## src/rtl/suma_pf_seq.sv

```systemverilog
`timescale 1ns/1ps
// suma_pf_seq -- multi-cycle handshaked floating-point adder/subtractor.
//
// Operands are IEEE-754 style words {sign, exp, man} with bias 2^(EXP_W-1)-1.
// Each operation runs through align / add / normalise / round.
// Denormal inputs are flushed to zero. NaN and Inf operands are resolved
// early, but they still follow the same path, so latency is always 4 edges
// from accept to out_valid.
//
// Rounding mode is set at build time by the macro SUMA_PF_RNE_EN:
//   defined   : round-to-nearest-even, overflow gives +/-Inf
//   undefined : truncate toward zero, overflow saturates to max finite
//
// Ports
//   clk        single clock, rising edge
//   rst_n      asynchronous active-low reset
//   in_valid   operands and op valid
//   in_ready   block can accept (IDLE only)
//   a, b       operands, W = 1+EXP_W+MAN_W bits
//   op         0 = a+b, 1 = a-b
//   out_valid  result and flags valid (DONE)
//   out_ready  consumer accepts result
//   result     sum / difference
//   flags      {invalid, overflow, underflow, inexact}
//
// state | meaning
// IDLE  | waiting for operands, in_ready high
// ALIGN | unpack, detect specials, swap, align smaller significand
// ADD   | add or subtract aligned significands
// NORM  | normalise, detect underflow or exact zero
// ROUND | round, detect overflow, register result and flags
// DONE  | result presented until out_ready
module suma_pf_seq #(
   parameter int EXP_W = 8,
   parameter int MAN_W = 23
) (
   input  logic                   clk,
   input  logic                   rst_n,
   input  logic                   in_valid,
   output logic                   in_ready,
   input  logic [EXP_W+MAN_W:0]   a,
   input  logic [EXP_W+MAN_W:0]   b,
   input  logic                   op,
   output logic                   out_valid,
   input  logic                   out_ready,
   output logic [EXP_W+MAN_W:0]   result,
   output logic [3:0]             flags
);

   localparam int W   = 1 + EXP_W + MAN_W;
   localparam int M   = MAN_W + 4;          // hidden, mantissa, guard, round, sticky
   localparam int XW  = EXP_W + 2;          // signed working exponent
   localparam int LZW = $clog2(M + 1);

   localparam logic [2:0] IDLE  = 3'd0;
   localparam logic [2:0] ALIGN = 3'd1;
   localparam logic [2:0] ADD   = 3'd2;
   localparam logic [2:0] NORM  = 3'd3;
   localparam logic [2:0] ROUND = 3'd4;
   localparam logic [2:0] DONE  = 3'd5;

   localparam logic signed [XW-1:0] EXP_ONE = XW'(1);
   localparam logic signed [XW-1:0] EXP_MAX = XW'((1 << EXP_W) - 1);
   localparam logic [W-1:0] QNAN = {1'b0, {EXP_W{1'b1}}, 1'b1, {(MAN_W-1){1'b0}}};

   logic [2:0]              state;
   logic [W-1:0]            aReg, bReg;
   logic [M-1:0]            bigSig, smallSig, normSig;
   logic                    bigSign, effSub, resSign;
   logic signed [XW-1:0]    expReg;
   logic [M:0]              sumReg;
   logic                    forceEn;
   logic [W-1:0]            forceRes;
   logic [3:0]              forceFlags;

   assign in_ready  = (state == IDLE);
   assign out_valid = (state == DONE);

   // ---------------- ALIGN datapath ----------------
   logic                aSign, bSign, aZero, bZero, aInf, bInf, aNan, bNan, swap;
   logic [EXP_W-1:0]    aExp, bExp, bigExpC, smallExpC, expDiff;
   logic [MAN_W-1:0]    aMan, bMan;
   logic [W-2:0]        aMag, bMag;
   logic [M-1:0]        aSigC, bSigC, bigSigC, smallSigC, smallAligned;
   logic [2*M-1:0]      shExt;
   logic                specNan, specInf;
   logic [W-1:0]        specRes;

   assign aSign = aReg[W-1];
   assign bSign = bReg[W-1];
   assign aExp  = aReg[W-2:MAN_W];
   assign bExp  = bReg[W-2:MAN_W];
   assign aMan  = aReg[MAN_W-1:0];
   assign bMan  = bReg[MAN_W-1:0];
   assign aZero = (aExp == '0);
   assign bZero = (bExp == '0);
   assign aInf  = (aExp == '1) && (aMan == '0);
   assign bInf  = (bExp == '1) && (bMan == '0);
   assign aNan  = (aExp == '1) && (aMan != '0);
   assign bNan  = (bExp == '1) && (bMan != '0);

   // Flushed denormals compare as zero magnitude.
   assign aMag  = aZero ? '0 : aReg[W-2:0];
   assign bMag  = bZero ? '0 : bReg[W-2:0];
   assign swap  = (bMag > aMag);

   assign aSigC     = aZero ? '0 : {1'b1, aMan, 3'b000};
   assign bSigC     = bZero ? '0 : {1'b1, bMan, 3'b000};
   assign bigSigC   = swap ? bSigC : aSigC;
   assign smallSigC = swap ? aSigC : bSigC;
   assign bigExpC   = swap ? bExp : aExp;
   assign smallExpC = swap ? aExp : bExp;
   assign expDiff   = bigExpC - smallExpC;

   always_comb begin
      shExt        = '0;
      smallAligned = '0;
      if (int'(expDiff) > M - 1) begin
         smallAligned = {{(M-1){1'b0}}, |smallSigC};
      end else begin
         // Low half of the extended vector holds everything shifted out.
         shExt        = {smallSigC, {M{1'b0}}} >> expDiff;
         smallAligned = shExt[2*M-1:M] | {{(M-1){1'b0}}, |shExt[M-1:0]};
      end
   end

   assign specNan = aNan | bNan | (aInf & bInf & (aSign ^ bSign));
   assign specInf = aInf | bInf;
   assign specRes = specNan ? QNAN : {(aInf ? aSign : bSign), {EXP_W{1'b1}}, {MAN_W{1'b0}}};

   // ---------------- ADD datapath ----------------
   logic [M:0] sumC;
   assign sumC = effSub ? ({1'b0, bigSig} - {1'b0, smallSig})
                        : ({1'b0, bigSig} + {1'b0, smallSig});

   // ---------------- NORM datapath ----------------
   logic [LZW-1:0]       lz;
   logic signed [XW-1:0] lzExt, normExpC;
   logic [M-1:0]         normShifted;

   always_comb begin
      lz = LZW'(M);
      for (int i = 0; i < M; i++) begin
         if (sumReg[i]) lz = LZW'(M - 1 - i);
      end
   end

   assign lzExt       = XW'(lz);
   assign normExpC    = expReg - lzExt;
   assign normShifted = sumReg[M-1:0] << lz;

   // ---------------- ROUND datapath ----------------
   logic [MAN_W:0]       mantC;
   logic                 roundInc, inexactC, ovfC;
   logic [MAN_W+1:0]     roundedC;
   logic signed [XW-1:0] finalExp;
   logic [MAN_W-1:0]     finalMan;
   logic [W-1:0]         ovfRes, roundRes;
   logic [3:0]           roundFlags;

   assign mantC    = normSig[M-1:3];
   assign inexactC = |normSig[2:0];
`ifdef SUMA_PF_RNE_EN
   assign roundInc = normSig[2] & (normSig[1] | normSig[0] | mantC[0]);
   assign ovfRes   = {resSign, {EXP_W{1'b1}}, {MAN_W{1'b0}}};
`else
   assign roundInc = 1'b0;
   assign ovfRes   = {resSign, {(EXP_W-1){1'b1}}, 1'b0, {MAN_W{1'b1}}};
`endif
   assign roundedC   = {1'b0, mantC} + {{(MAN_W+1){1'b0}}, roundInc};
   assign finalExp   = roundedC[MAN_W+1] ? (expReg + EXP_ONE) : expReg;
   assign finalMan   = roundedC[MAN_W+1] ? roundedC[MAN_W:1] : roundedC[MAN_W-1:0];
   assign ovfC       = (finalExp >= EXP_MAX);
   assign roundRes   = ovfC ? ovfRes : {resSign, finalExp[EXP_W-1:0], finalMan};
   assign roundFlags = ovfC ? 4'b0101 : {3'b000, inexactC};

   // ---------------- sequencer ----------------
   always_ff @(posedge clk or negedge rst_n) begin
      if (!rst_n) begin
         state      <= IDLE;
         aReg       <= '0;
         bReg       <= '0;
         bigSig     <= '0;
         smallSig   <= '0;
         normSig    <= '0;
         bigSign    <= 1'b0;
         effSub     <= 1'b0;
         resSign    <= 1'b0;
         expReg     <= '0;
         sumReg     <= '0;
         forceEn    <= 1'b0;
         forceRes   <= '0;
         forceFlags <= '0;
         result     <= '0;
         flags      <= '0;
      end else begin
         case (state)
            IDLE: begin
               if (in_valid) begin
                  aReg  <= a;
                  bReg  <= {b[W-1] ^ op, b[W-2:0]};
                  flags <= '0;
                  state <= ALIGN;
               end
            end
            ALIGN: begin
               bigSig     <= bigSigC;
               smallSig   <= smallAligned;
               expReg     <= $signed({2'b00, bigExpC});
               bigSign    <= swap ? bSign : aSign;
               effSub     <= aSign ^ bSign;
               forceEn    <= specNan | specInf;
               forceRes   <= specRes;
               forceFlags <= specNan ? 4'b1000 : 4'b0000;
               state      <= ADD;
            end
            ADD: begin
               sumReg  <= sumC;
               resSign <= (sumC == '0) ? 1'b0 : bigSign;
               state   <= NORM;
            end
            NORM: begin
               if (!forceEn) begin
                  if (sumReg[M]) begin
                     normSig <= sumReg[M:1] | {{(M-1){1'b0}}, sumReg[0]};
                     expReg  <= expReg + EXP_ONE;
                  end else if (sumReg == '0) begin
                     forceEn    <= 1'b1;
                     forceRes   <= '0;
                     forceFlags <= 4'b0000;
                  end else if (normExpC[XW-1] || (normExpC == '0)) begin
                     forceEn    <= 1'b1;
                     forceRes   <= {resSign, {(W-1){1'b0}}};
                     forceFlags <= 4'b0011;
                  end else begin
                     normSig <= normShifted;
                     expReg  <= normExpC;
                  end
               end
               state <= ROUND;
            end
            ROUND: begin
               result <= forceEn ? forceRes : roundRes;
               flags  <= forceEn ? forceFlags : roundFlags;
               state  <= DONE;
            end
            DONE: begin
               if (out_ready) state <= IDLE;
            end
            default: state <= IDLE;
         endcase
      end
   end

endmodule

```

## config.mk

```make
export PLATFORM = asap7
export DESIGN_NAME = suma_pf_seq
export DESIGN_NICKNAME = d
export VERILOG_FILES = /design/src/rtl/suma_pf_seq.sv
export SDC_FILE = /design/constraint.sdc
export NUM_CORES = 1
export LEC_CHECK = 0
export BUFFER_PORTS_ARGS = -buffer_cell BUFx4_ASAP7_75t_R
export CORE_MARGIN = 1
export CORE_UTILIZATION = 45
export CORNER = BC
export DETAILED_ROUTE_END_ITERATION = 8
export GPL_TIMING_DRIVEN = 1
export REMOVE_ABC_BUFFERS = 1
export SYNTH_ARGS = -nofsm -noshare
export SYNTH_HDL_FRONTEND = slang
export SYNTH_SLANG_ARGS = --single-unit
```

## constraint.sdc

```tcl
# times in ps, capacitances in fF
create_clock -name clk -period 2310 [get_ports clk]
set_clock_uncertainty 15 [all_clocks]
set_input_delay 231 -clock clk [delete_from_list [all_inputs] [get_ports clk]]
set_output_delay 231 -clock clk [all_outputs]
set_load 1 [all_outputs]
```

==> results.yml, run 1 <==
run_status:
  status: "completed"
yosys:
  synth_cells: 2188
  avgSynthCellArea_um2: 0.1275
  seq_area_frac_synth_pct: 30.71
  ys.flop_type: "DFFASRHQNx1"
  syn_area_um2: 279.0
  synthArstFlopShare_pct: 100.0
  synth_cell_types: 44
  ys_seq_elements: 226
  synth_warnings: 1
place:
  globalplace.congestion: 0.5952
  port_buffers: 106
  hpwlAfterDp_um: 5048
cells_and_area:
  layout_common_cells: "281 x AO21x1, 226 x DFFASRHQNx1, 226 x TIEHIx1"
  syn_to_final_growth_pct: 7.102
  layout_commonest_cell: "AO21x1"
  nFillCells: 3254
  diodes: 0
  drive_above_1_share_pct: 31.81
  nets: 2449
  final_util_pct: 48.96
timing:
  drv_slew: 0
  fin_crit_ps: 981.2
  rsz0062_at_grt: "false"
  tns_ps: 0
  setup_violations: 0
  worstMarginPinSlew_ps: 283.2
  fmax_mhz: 1019
  finalHoldViolations: 0
  fin_crit_sh_pct: 42.48
  max_slew_margin_pct: 11.50
global_routing:
  grt_pass1_wl_um: 10410
  grt_max_degree: 112
  overflow: 0
  first_global_vias: 18668
  track_usage_pct: 10.91
cts:
  cts_sinks: 226
  cts_buffers: 15
  holdBufCountCts: 0
  clock_latency_ps: 68
  clkTransAtPathRegs_ps: 13
  cts_root_buffer: "BUFx8"
  clockBufferDepth: 3
  cts_tree: "built"
  post-cts-setup-buffers: 0
  htree_levels: 1
  cts_resized: 0
routing:
  via_count: 20996
  drt_first_pass_iters: 4
  drt_iter0_drc: 583
  ant_nets: 0
  drc: 0
  viasPerCell: 8.195
  routed_wl_um: 6719
  post_drt_wl_per_cell_um: 2.623
die:
  core-area_um2: 610.3
  die_w_um: 26.90
  die_area_um2: 723.5
  rows: 91
  fp.dieH_um: 26.90
  io_pins: 107
  start_util_pct: 45.71
worst_setup_path:
  arrival_ps: 1026
  setup.worst_path.class: "flip-flop to flip-flop"
  slowest_delay_ps: 86
  cp-start-kind: "flip-flop"
  slowest_stage: "INVx1"
  endpoint_kind: "flip-flop"
  crit_top_cell: "MAJx2"
  cp_max_fo: 26
  crit_required_ps: 2354
job:
  drv_cap: 0
min_path:
  hp-class: "flip-flop to flip-flop"
## synthesized netlist by cell type (35+ instances only)
cell type,count,area [µm²]
AND2x2,155,13.56
AND3x1,68,5.949
AND4x1,35,3.572
AO21x1,281,24.58
AOI21x1,90,10.50
BUFx2,156,11.37
DFFASRHQNx1,226,85.67
INVx1,169,7.392
NAND2x1,91,7.961
NOR2x1,121,10.59
OA211x2,139,16.21
OA21x2,77,7.859
OR2x2,88,7.698
OR3x1,84,7.348
XNOR2x2,68,10.91
## per-layer routing
metal  vias up  global-route usage [%]  wire, µm
M7           -                       0         0
M6           0                       0         0
M5           0                   1.479       130
M4         102                   1.912       534
M3        1197                   22.79      3397
M2       11845                   26.73      2656
M1        7852                       -         -
## stage by stage
step | hold WS, ps | worst slack (ps) | instances | instance area [µm²]
after floorplan | 21.87 | 1389 | 2234 | 274.6
after global placement | 22.92 | 1346 | 2534 | 291.9
after detailed placement | 23.26 | 1336 | 2534 | 291.9
after CTS | 23.45 | 1330 | 2560 | 298.2
after global routing | 24.27 | 1297 | 2562 | 298.8
final | 23.10 | 1329 | 2562 | 298.8
## flip-flops by register name, indices dropped and copies added, names as in the netlist, 4 cells and up
name and cells:
aReg 32, bReg 32, result 32, sumReg 28
smallSig 27, normSig 26, bigSig 24, expReg 10
flags 4
## logic make-up (layout without fill, tap and decap cells)
logic type	count (synthesis)	after routing	share of synthesized area (%)
compound gates	771	771	30.95
simple gates	713	713	23.31
buf+inv	348	315	7.751
flops	226	226	30.71
xor+xnor	92	92	5.289
fa+ha+maj	37	37	1.976
other cells	1	226	0.01568
## critical path, delay by kind of cell, from the launching register on
kind	cells	cell delay (ps)
adders and majority gates	16	355
AOI/OAI and AO/OA	5	105
buffers and inverters	6	145
xor gates and xnor gates	1	25
and+or+nand+nor	10	247
DFF	1	69
## path summary, 6_finish.rpt
path / endpoint / from / cells after the start / slack [ps]
max reg2reg: resSign / effSub / 38 / 1329
min reg2reg: normSig[15] / normSig[15] / 1 / 23
max in group asynchronous: aReg[6] / rst_n / 3 / 1957
min: normSig[15] / normSig[15] / 1 / 23
min in group asynchronous: result[18] / rst_n / 1 / 158
max: resSign / effSub / 38 / 1329
## area by class of cell
type                            instances  area (µm²)  area share, %
Inverter                              169       7.392          2.474
Timing Repair Buffer                  120       12.51          4.187
Tie cell                              226       9.885          3.308
Clock inverter                          5      0.9331         0.3123
Tap cell                              182       5.307          1.776
Clock buffer                           21       5.395          1.805
Sequential cell                       226       85.67          28.67
Multi-Input combinational cell       1613       171.7          57.46
Power of run 1 is left out: the tool's default activity adds up to more than one toggle a clock period on the data nets, which glitch-free logic cannot reach.
==> inputs of run 2 (changes only) <==
--- a/config.mk
+++ b/config.mk
@@ -5,12 +5,14 @@
 export SDC_FILE = /design/constraint.sdc
 export NUM_CORES = 1
 export LEC_CHECK = 0
+export ABC_AREA = 1
 export BUFFER_PORTS_ARGS = -buffer_cell BUFx4_ASAP7_75t_R
 export CORE_MARGIN = 1
 export CORE_UTILIZATION = 45
 export CORNER = BC
 export DETAILED_ROUTE_END_ITERATION = 8
 export GPL_TIMING_DRIVEN = 1
+export PLACE_DENSITY = 0.66
 export REMOVE_ABC_BUFFERS = 1
 export SYNTH_ARGS = -nofsm -noshare
 export SYNTH_HDL_FRONTEND = slang
==> constraint.sdc (replaced) <==
# times in ps, capacitances in fF
create_clock -name clk -period 820 [get_ports clk]
set_clock_uncertainty 15 [all_clocks]
set_input_delay 82 -clock clk [delete_from_list [all_inputs] [get_ports clk]]
set_output_delay 82 -clock clk [all_outputs]
set_load 1 [all_outputs]
==> run 2 against run 1 <==
Net effect: fmax is 27% higher; clock-buffer cell count is 1 lower; area after synthesis rose by 9.2%; largest cell class unchanged; cell area increased by 10%; global-route usage fell by 0.59 points; cell count rose by 18%; routed wire length grew 1.6%; die area is 8.5% higher; utilization down 0.084 points.
==> results.yml, run 2 <==
global_routing:
  overflow: 0
  grt_max_degree: 104
  grt_pass1_wl_um: 10740
  first_global_vias: 20606
  track_usage_pct: 10.32
die:
  start_util_pct: 45.26
  die_w_um: 28.02
  io_pins: 107
  core-area_um2: 673.2
  die_area_um2: 785.1
  fp.dieH_um: 28.02
  rows: 96
routing:
  wl_m2_um: 2511
  viasPerCell: 7.355
  routed_wl_um: 6825
  drt_iter0_drc: 488
  post_drt_wl_per_cell_um: 2.264
  drt_first_pass_iters: 4
  drc: 0
  via_count: 22174
  wl_m3_um: 3653
  wl_m4_um: 497
  ant_nets: 0
yosys:
  ys.flop_type: "DFFASRHQNx1"
  yosysMostFrequentCell: "INVx1"
  ys_seq_elements: 226
  synthArstFlopShare_pct: 100.0
  synth_common_cells: "338 x INVx1, 283 x AO21x1, 268 x NOR2x1"
  synth_cells: 2529
  synth_warnings: 1
  synth.top_cell.area_share_pct: 28.12
  yosys-top-cells-area: "DFFASRHQNx1 28%, AOI21x1 9.7%, AO21x1 8.1%, OAI21x1 8.0%, NOR2x1 7.7%"
  synth.largest_area_cell: "DFFASRHQNx1"
  seq_area_frac_synth_pct: 28.12
  synth_cell_types: 42
  avgSynthCellArea_um2: 0.1205
  syn_area_um2: 304.7
timing:
  setup_violations: 0
  whs_ps: 17.85
  fin_crit_sh_pct: 94.53
  fin_crit_ps: 775.2
  max_slew_margin_pct: 31.26
  finalHoldViolations: 0
  rsz0062_at_grt: "false"
  worstMarginPinSlew_ps: 220.0
  fmax_mhz: 1290
  fin_ws_ps: 44.84
  drv_slew: 0
worst_setup_path:
  slowest_stage: "DFFASRHQNx1"
  reg2reg_depth: 38
  cp-start-kind: "flip-flop"
  startpoint: "smallSig[0]"
  arrival_ps: 820
  endpoint_kind: "flip-flop"
  r2r_slack_ps: 45
  r2r-start: "smallSig[0]"
  endpoint: "resSign"
  r2r_end: "resSign"
  slowest_delay_ps: 56
  setup.worst_path.class: "flip-flop to flip-flop"
  cp_max_fo: 5
  crit_required_ps: 865
cts:
  cts_root_buffer: "BUFx8"
  htree_levels: 1
  holdBufCountCts: 0
  cts_resized: 0
  cts_sinks: 226
  cts_tree: "built"
  clock_latency_ps: 68
  cts_buffers: 15
  clkTransAtPathRegs_ps: 14
  post-cts-setup-buffers: 0
  clockBufferDepth: 3
cells_and_area:
  final_util_pct: 48.87
  layout_common_cells: "337 x INVx1, 283 x AO21x1, 267 x NOR2x1"
  nFillCells: 3604
  diodes: 0
  nets: 2845
  layout_commonest_cell: "INVx1"
  syn_to_final_growth_pct: 7.992
  reg_top3: "aReg x32, bReg x32, result x32"
  drive_above_1_share_pct: 16.83
run_status:
  status: "completed"
place:
  hpwlAfterDp_um: 5442
  place_ws_ps: 44.63
  globalplace.congestion: 0.6050
  port_buffers: 106
job:
  drv_cap: 0
min_path:
  hp-class: "input port to flip-flop"
==> run 2: cell types whose count changed after synthesis, moves of 47 or more <==
cell	previous run	this run
AND2x2	155	86
AOI21x1	90	253
BUFx2	156	105
INVx1	169	338
NAND2x1	91	254
NOR2x1	121	268
OA211x2	139	7
OAI21x1	33	208
OR2x2	88	7
OR3x1	84	3
XNOR2x2	68	21
XOR2x2	24	81
==> run 2: critical path: cells and delay by family, from the launching register on <==
kind / cells / cell delay, ps
AO/OA/AOI/OAI: 8 / 140
XOR/XNOR: 2 / 53
adder cells (fa/ha/maj): 6 / 118
buffers and inverters: 5 / 69
flip-flops: 1 / 56
AND/OR/NAND/NOR: 17 / 313
==> run 2: metal layers <==
layer,vias up,part of all wire [%],global-route usage [%]
M1,8629,-,-
M2,12440,37,23.55
M3,998,54,23.08
M4,107,7.3,1.663
M5,0,2.4,1.504
M6,0,0,0
M7,-,0,0
==> run 2: through the flow <==
| stage | setup TNS, ps | std cells | area [µm²] |
|---|---|---|---|
| 2_1_floorplan | -1677 | 2612 | 302.6 |
| 3_3_place_gp | 0 | 2991 | 323.5 |
| 3_5_place_dp | 0 | 2991 | 323.5 |
| 4_1_cts | 0 | 3015 | 329.0 |
| 5_1_grt | 0 | 3015 | 329.0 |
| 6_report | 0 | 3015 | 329.0 |
==> run 2: layout make-up <==
class | count | area, µm² | area share [%]
clock inverter | 4 | 0.4228 | 0.1285
tap | 241 | 7.028 | 2.136
clock buffer | 20 | 5.059 | 1.538
tie | 226 | 9.885 | 3.004
timing repair buffer | 138 | 13.85 | 4.210
inverter | 341 | 14.97 | 4.551
sequential | 226 | 85.67 | 26.04
multi-input combinational | 1819 | 192.1 | 58.39
==> run 2: logic make-up after synthesis <==
logic type / after synthesis / share of synthesized area [%]
AO/OA/AOI/OAI: 914 / 32.78
AND/OR/NAND/NOR: 788 / 24.01
buffers and inverters: 483 / 8.829
flip-flops: 226 / 28.12
XOR/XNOR: 103 / 5.427
adder cells (fa/ha/maj): 14 / 0.8183
other: 1 / 0.01436
==> run 2: worst min-delay path by stage <==
stage                 start  slack, ps  depth (start not counted)       end
CTS                   a[31]         14                          2  aReg[31]
global route          a[31]         14                          2  aReg[31]
global placement    bigSign         23                          1   bigSign
finish                a[31]         18                          2  aReg[31]
floorplan           bigSign         22                          1   bigSign
detailed placement  bigSign         23                          1   bigSign
Power of run 2 is left out for the same reason.
==> inputs of run 3 (changes only) <==
--- a/config.mk
+++ b/config.mk
@@ -12,8 +12,8 @@
 export CORNER = BC
 export DETAILED_ROUTE_END_ITERATION = 8
 export GPL_TIMING_DRIVEN = 1
-export PLACE_DENSITY = 0.66
 export REMOVE_ABC_BUFFERS = 1
 export SYNTH_ARGS = -nofsm -noshare
 export SYNTH_HDL_FRONTEND = slang
 export SYNTH_SLANG_ARGS = --single-unit
+export TNS_END_PERCENT = 10
==> constraint.sdc (replaced) <==
# times in ps, capacitances in fF
create_clock -name clk -period 980 [get_ports clk]
set_clock_uncertainty 15 [all_clocks]
set_input_delay 98 -clock clk [delete_from_list [all_inputs] [get_ports clk]]
set_output_delay 98 -clock clk [all_outputs]
set_load 1 [all_outputs]
==> run 3 against run 2 <==
Net effect: critical path depth down 2; clock-buffer cell count down 2; die area did not move; flip-flop and latch count is the same; sequential share of layout area rose by 0.074 points; global-route usage increased by 0.46 points; utilization down 0.14 points; cell area is 0.28% lower; first-iteration DRC count is 16% higher; fmax decreased by 6.2%; highest routed layer unchanged.
==> results.yml, run 3 (same netlist as run 2, synthesis figures left out) <==
timing:
  whs_ps: 23.32
  rsz0062_at_grt: "false"
  fin_crit_ps: 826.3
  fmax_mhz: 1210
  fin_crit_sh_pct: 84.32
  worstMarginPinSlew_ps: 229.9
  finalHoldViolations: 0
  tns_ps: 0
  setup_violations: 0
  drv_slew: 0
  max_slew_margin_pct: 28.16
worst_setup_path:
  arrival_ps: 870
  slowest_delay_ps: 71
  reg2reg_depth: 36
  endpoint_kind: "flip-flop"
  crit_required_ps: 1023
  cp-start-kind: "flip-flop"
  r2r_slack_ps: 154
  setup.worst_path.class: "flip-flop to flip-flop"
  slowest_stage: "DFFASRHQNx1"
  r2r_end: "resSign"
  r2r-start: "effSub"
  crit_top_cell: "INVx1"
  cp_max_fo: 19
cells_and_area:
  diodes: 0
  fin_cells: 3006
  layout_commonest_cell: "INVx1"
  final_util_pct: 48.73
  syn_to_final_growth_pct: 7.685
  nets: 2836
  drive_above_1_share_pct: 16.56
  layout_common_cells: "337 x INVx1, 283 x AO21x1, 267 x NOR2x1"
  reg_top3: "aReg x32, bReg x32, result x32"
routing:
  post_drt_wl_per_cell_um: 2.379
  drt_iter0_drc: 566
  top_layer: "M5"
  drc: 0
  wl_m2_um: 2654
  routed_wl_um: 7151
  wl_m3_um: 3875
  viasPerCell: 7.407
  via_count: 22264
  wl_m4_um: 494
  drt_first_pass_iters: 4
  ant_nets: 0
min_path:
  hold_start: "normSig[18]"
  hold_end: "normSig[18]"
  hp-class: "flip-flop to flip-flop"
  hold_depth: 1
die:
  core-area_um2: 673.2
  io_pins: 107
  die_w_um: 28.02
  fp.dieH_um: 28.02
  start_util_pct: 45.26
  die_area_um2: 785.1
  rows: 96
global_routing:
  grt_pass1_wl_um: 11090
  first_global_vias: 20579
  overflow: 0
  grt_max_degree: 67
  track_usage_pct: 10.78
cts:
  cts_resized: 0
  holdBufCountCts: 0
  clockBufferDepth: 3
  cts_tree: "built"
  post-cts-setup-buffers: 0
  cts_sinks: 226
  clkTransAtPathRegs_ps: 14
  cts_root_buffer: "BUFx8"
  clock_latency_ps: 66
  htree_levels: 1
  cts_buffers: 15
place:
  globalplace.congestion: 0.5939
  placed_cells: 2982
  hpwlAfterDp_um: 5659
  port_buffers: 106
job:
  drv_cap: 0
run_status:
  status: "completed"
-- run 3: cell types whose count changed in the layout (fill, tap and decap cells not counted), moves of 2 or more --
cell / previous run / this run
BUFx12: 2 / 0
BUFx8: 3 / 5
BUFx2: 3 / 1
BUFx3: 28 / 20
BUFx6f: 4 / 2
INVx3: 1 / 4
-- run 3: final cells by class --
class                      count  area (µm²)
timing repair buffer         129       13.12
inverter                     341       14.97
sequential                   226       85.67
multi-input combinational   1819       192.1
clock inverter                 6      0.4811
tie                          226       9.885
fill                        3679       345.2
clock buffer                  18       4.797
tap                          241       7.028
-- run 3: routing by layer --
metal | track usage [%] | vias to the layer above
M7 | 0 | -
M6 | 0 | 0
M5 | 1.282 | 0
M4 | 1.717 | 94
M3 | 24.44 | 972
M2 | 24.46 | 12585
M1 | - | 8613
-- run 3: worst max path at each step --
stage | startpoint | end | slack, ps
5_1_grt | effSub | resSign | 123
4_1_cts | effSub | resSign | 151
2_1_floorplan | aReg[23] | smallSig[0] | 48
6_report | effSub | resSign | 154
3_5_place_dp | effSub | resSign | 159
3_3_place_gp | effSub | resSign | 160
-- run 3: metrics by stage --
step | cell area [µm²] | setup WS [ps]
floorplan | 302.6 | 48.12
global placement | 322.6 | 160.1
detailed placement | 322.8 | 159.1
CTS | 328.1 | 151.3
global route | 328.1 | 123.0
finish | 328.1 | 153.7
-- run 3: worst max-delay path: cells and delay by family, from the launching register on --
family	cells	cell delay, ps
AOI/OAI and AO/OA	8	139
buffers and inverters	6	139
xor gates and xnor gates	2	56
adders and majority gates	6	117
and+or+nand+nor	14	272
DFF	1	71
Power of run 3 is left out for the same reason.
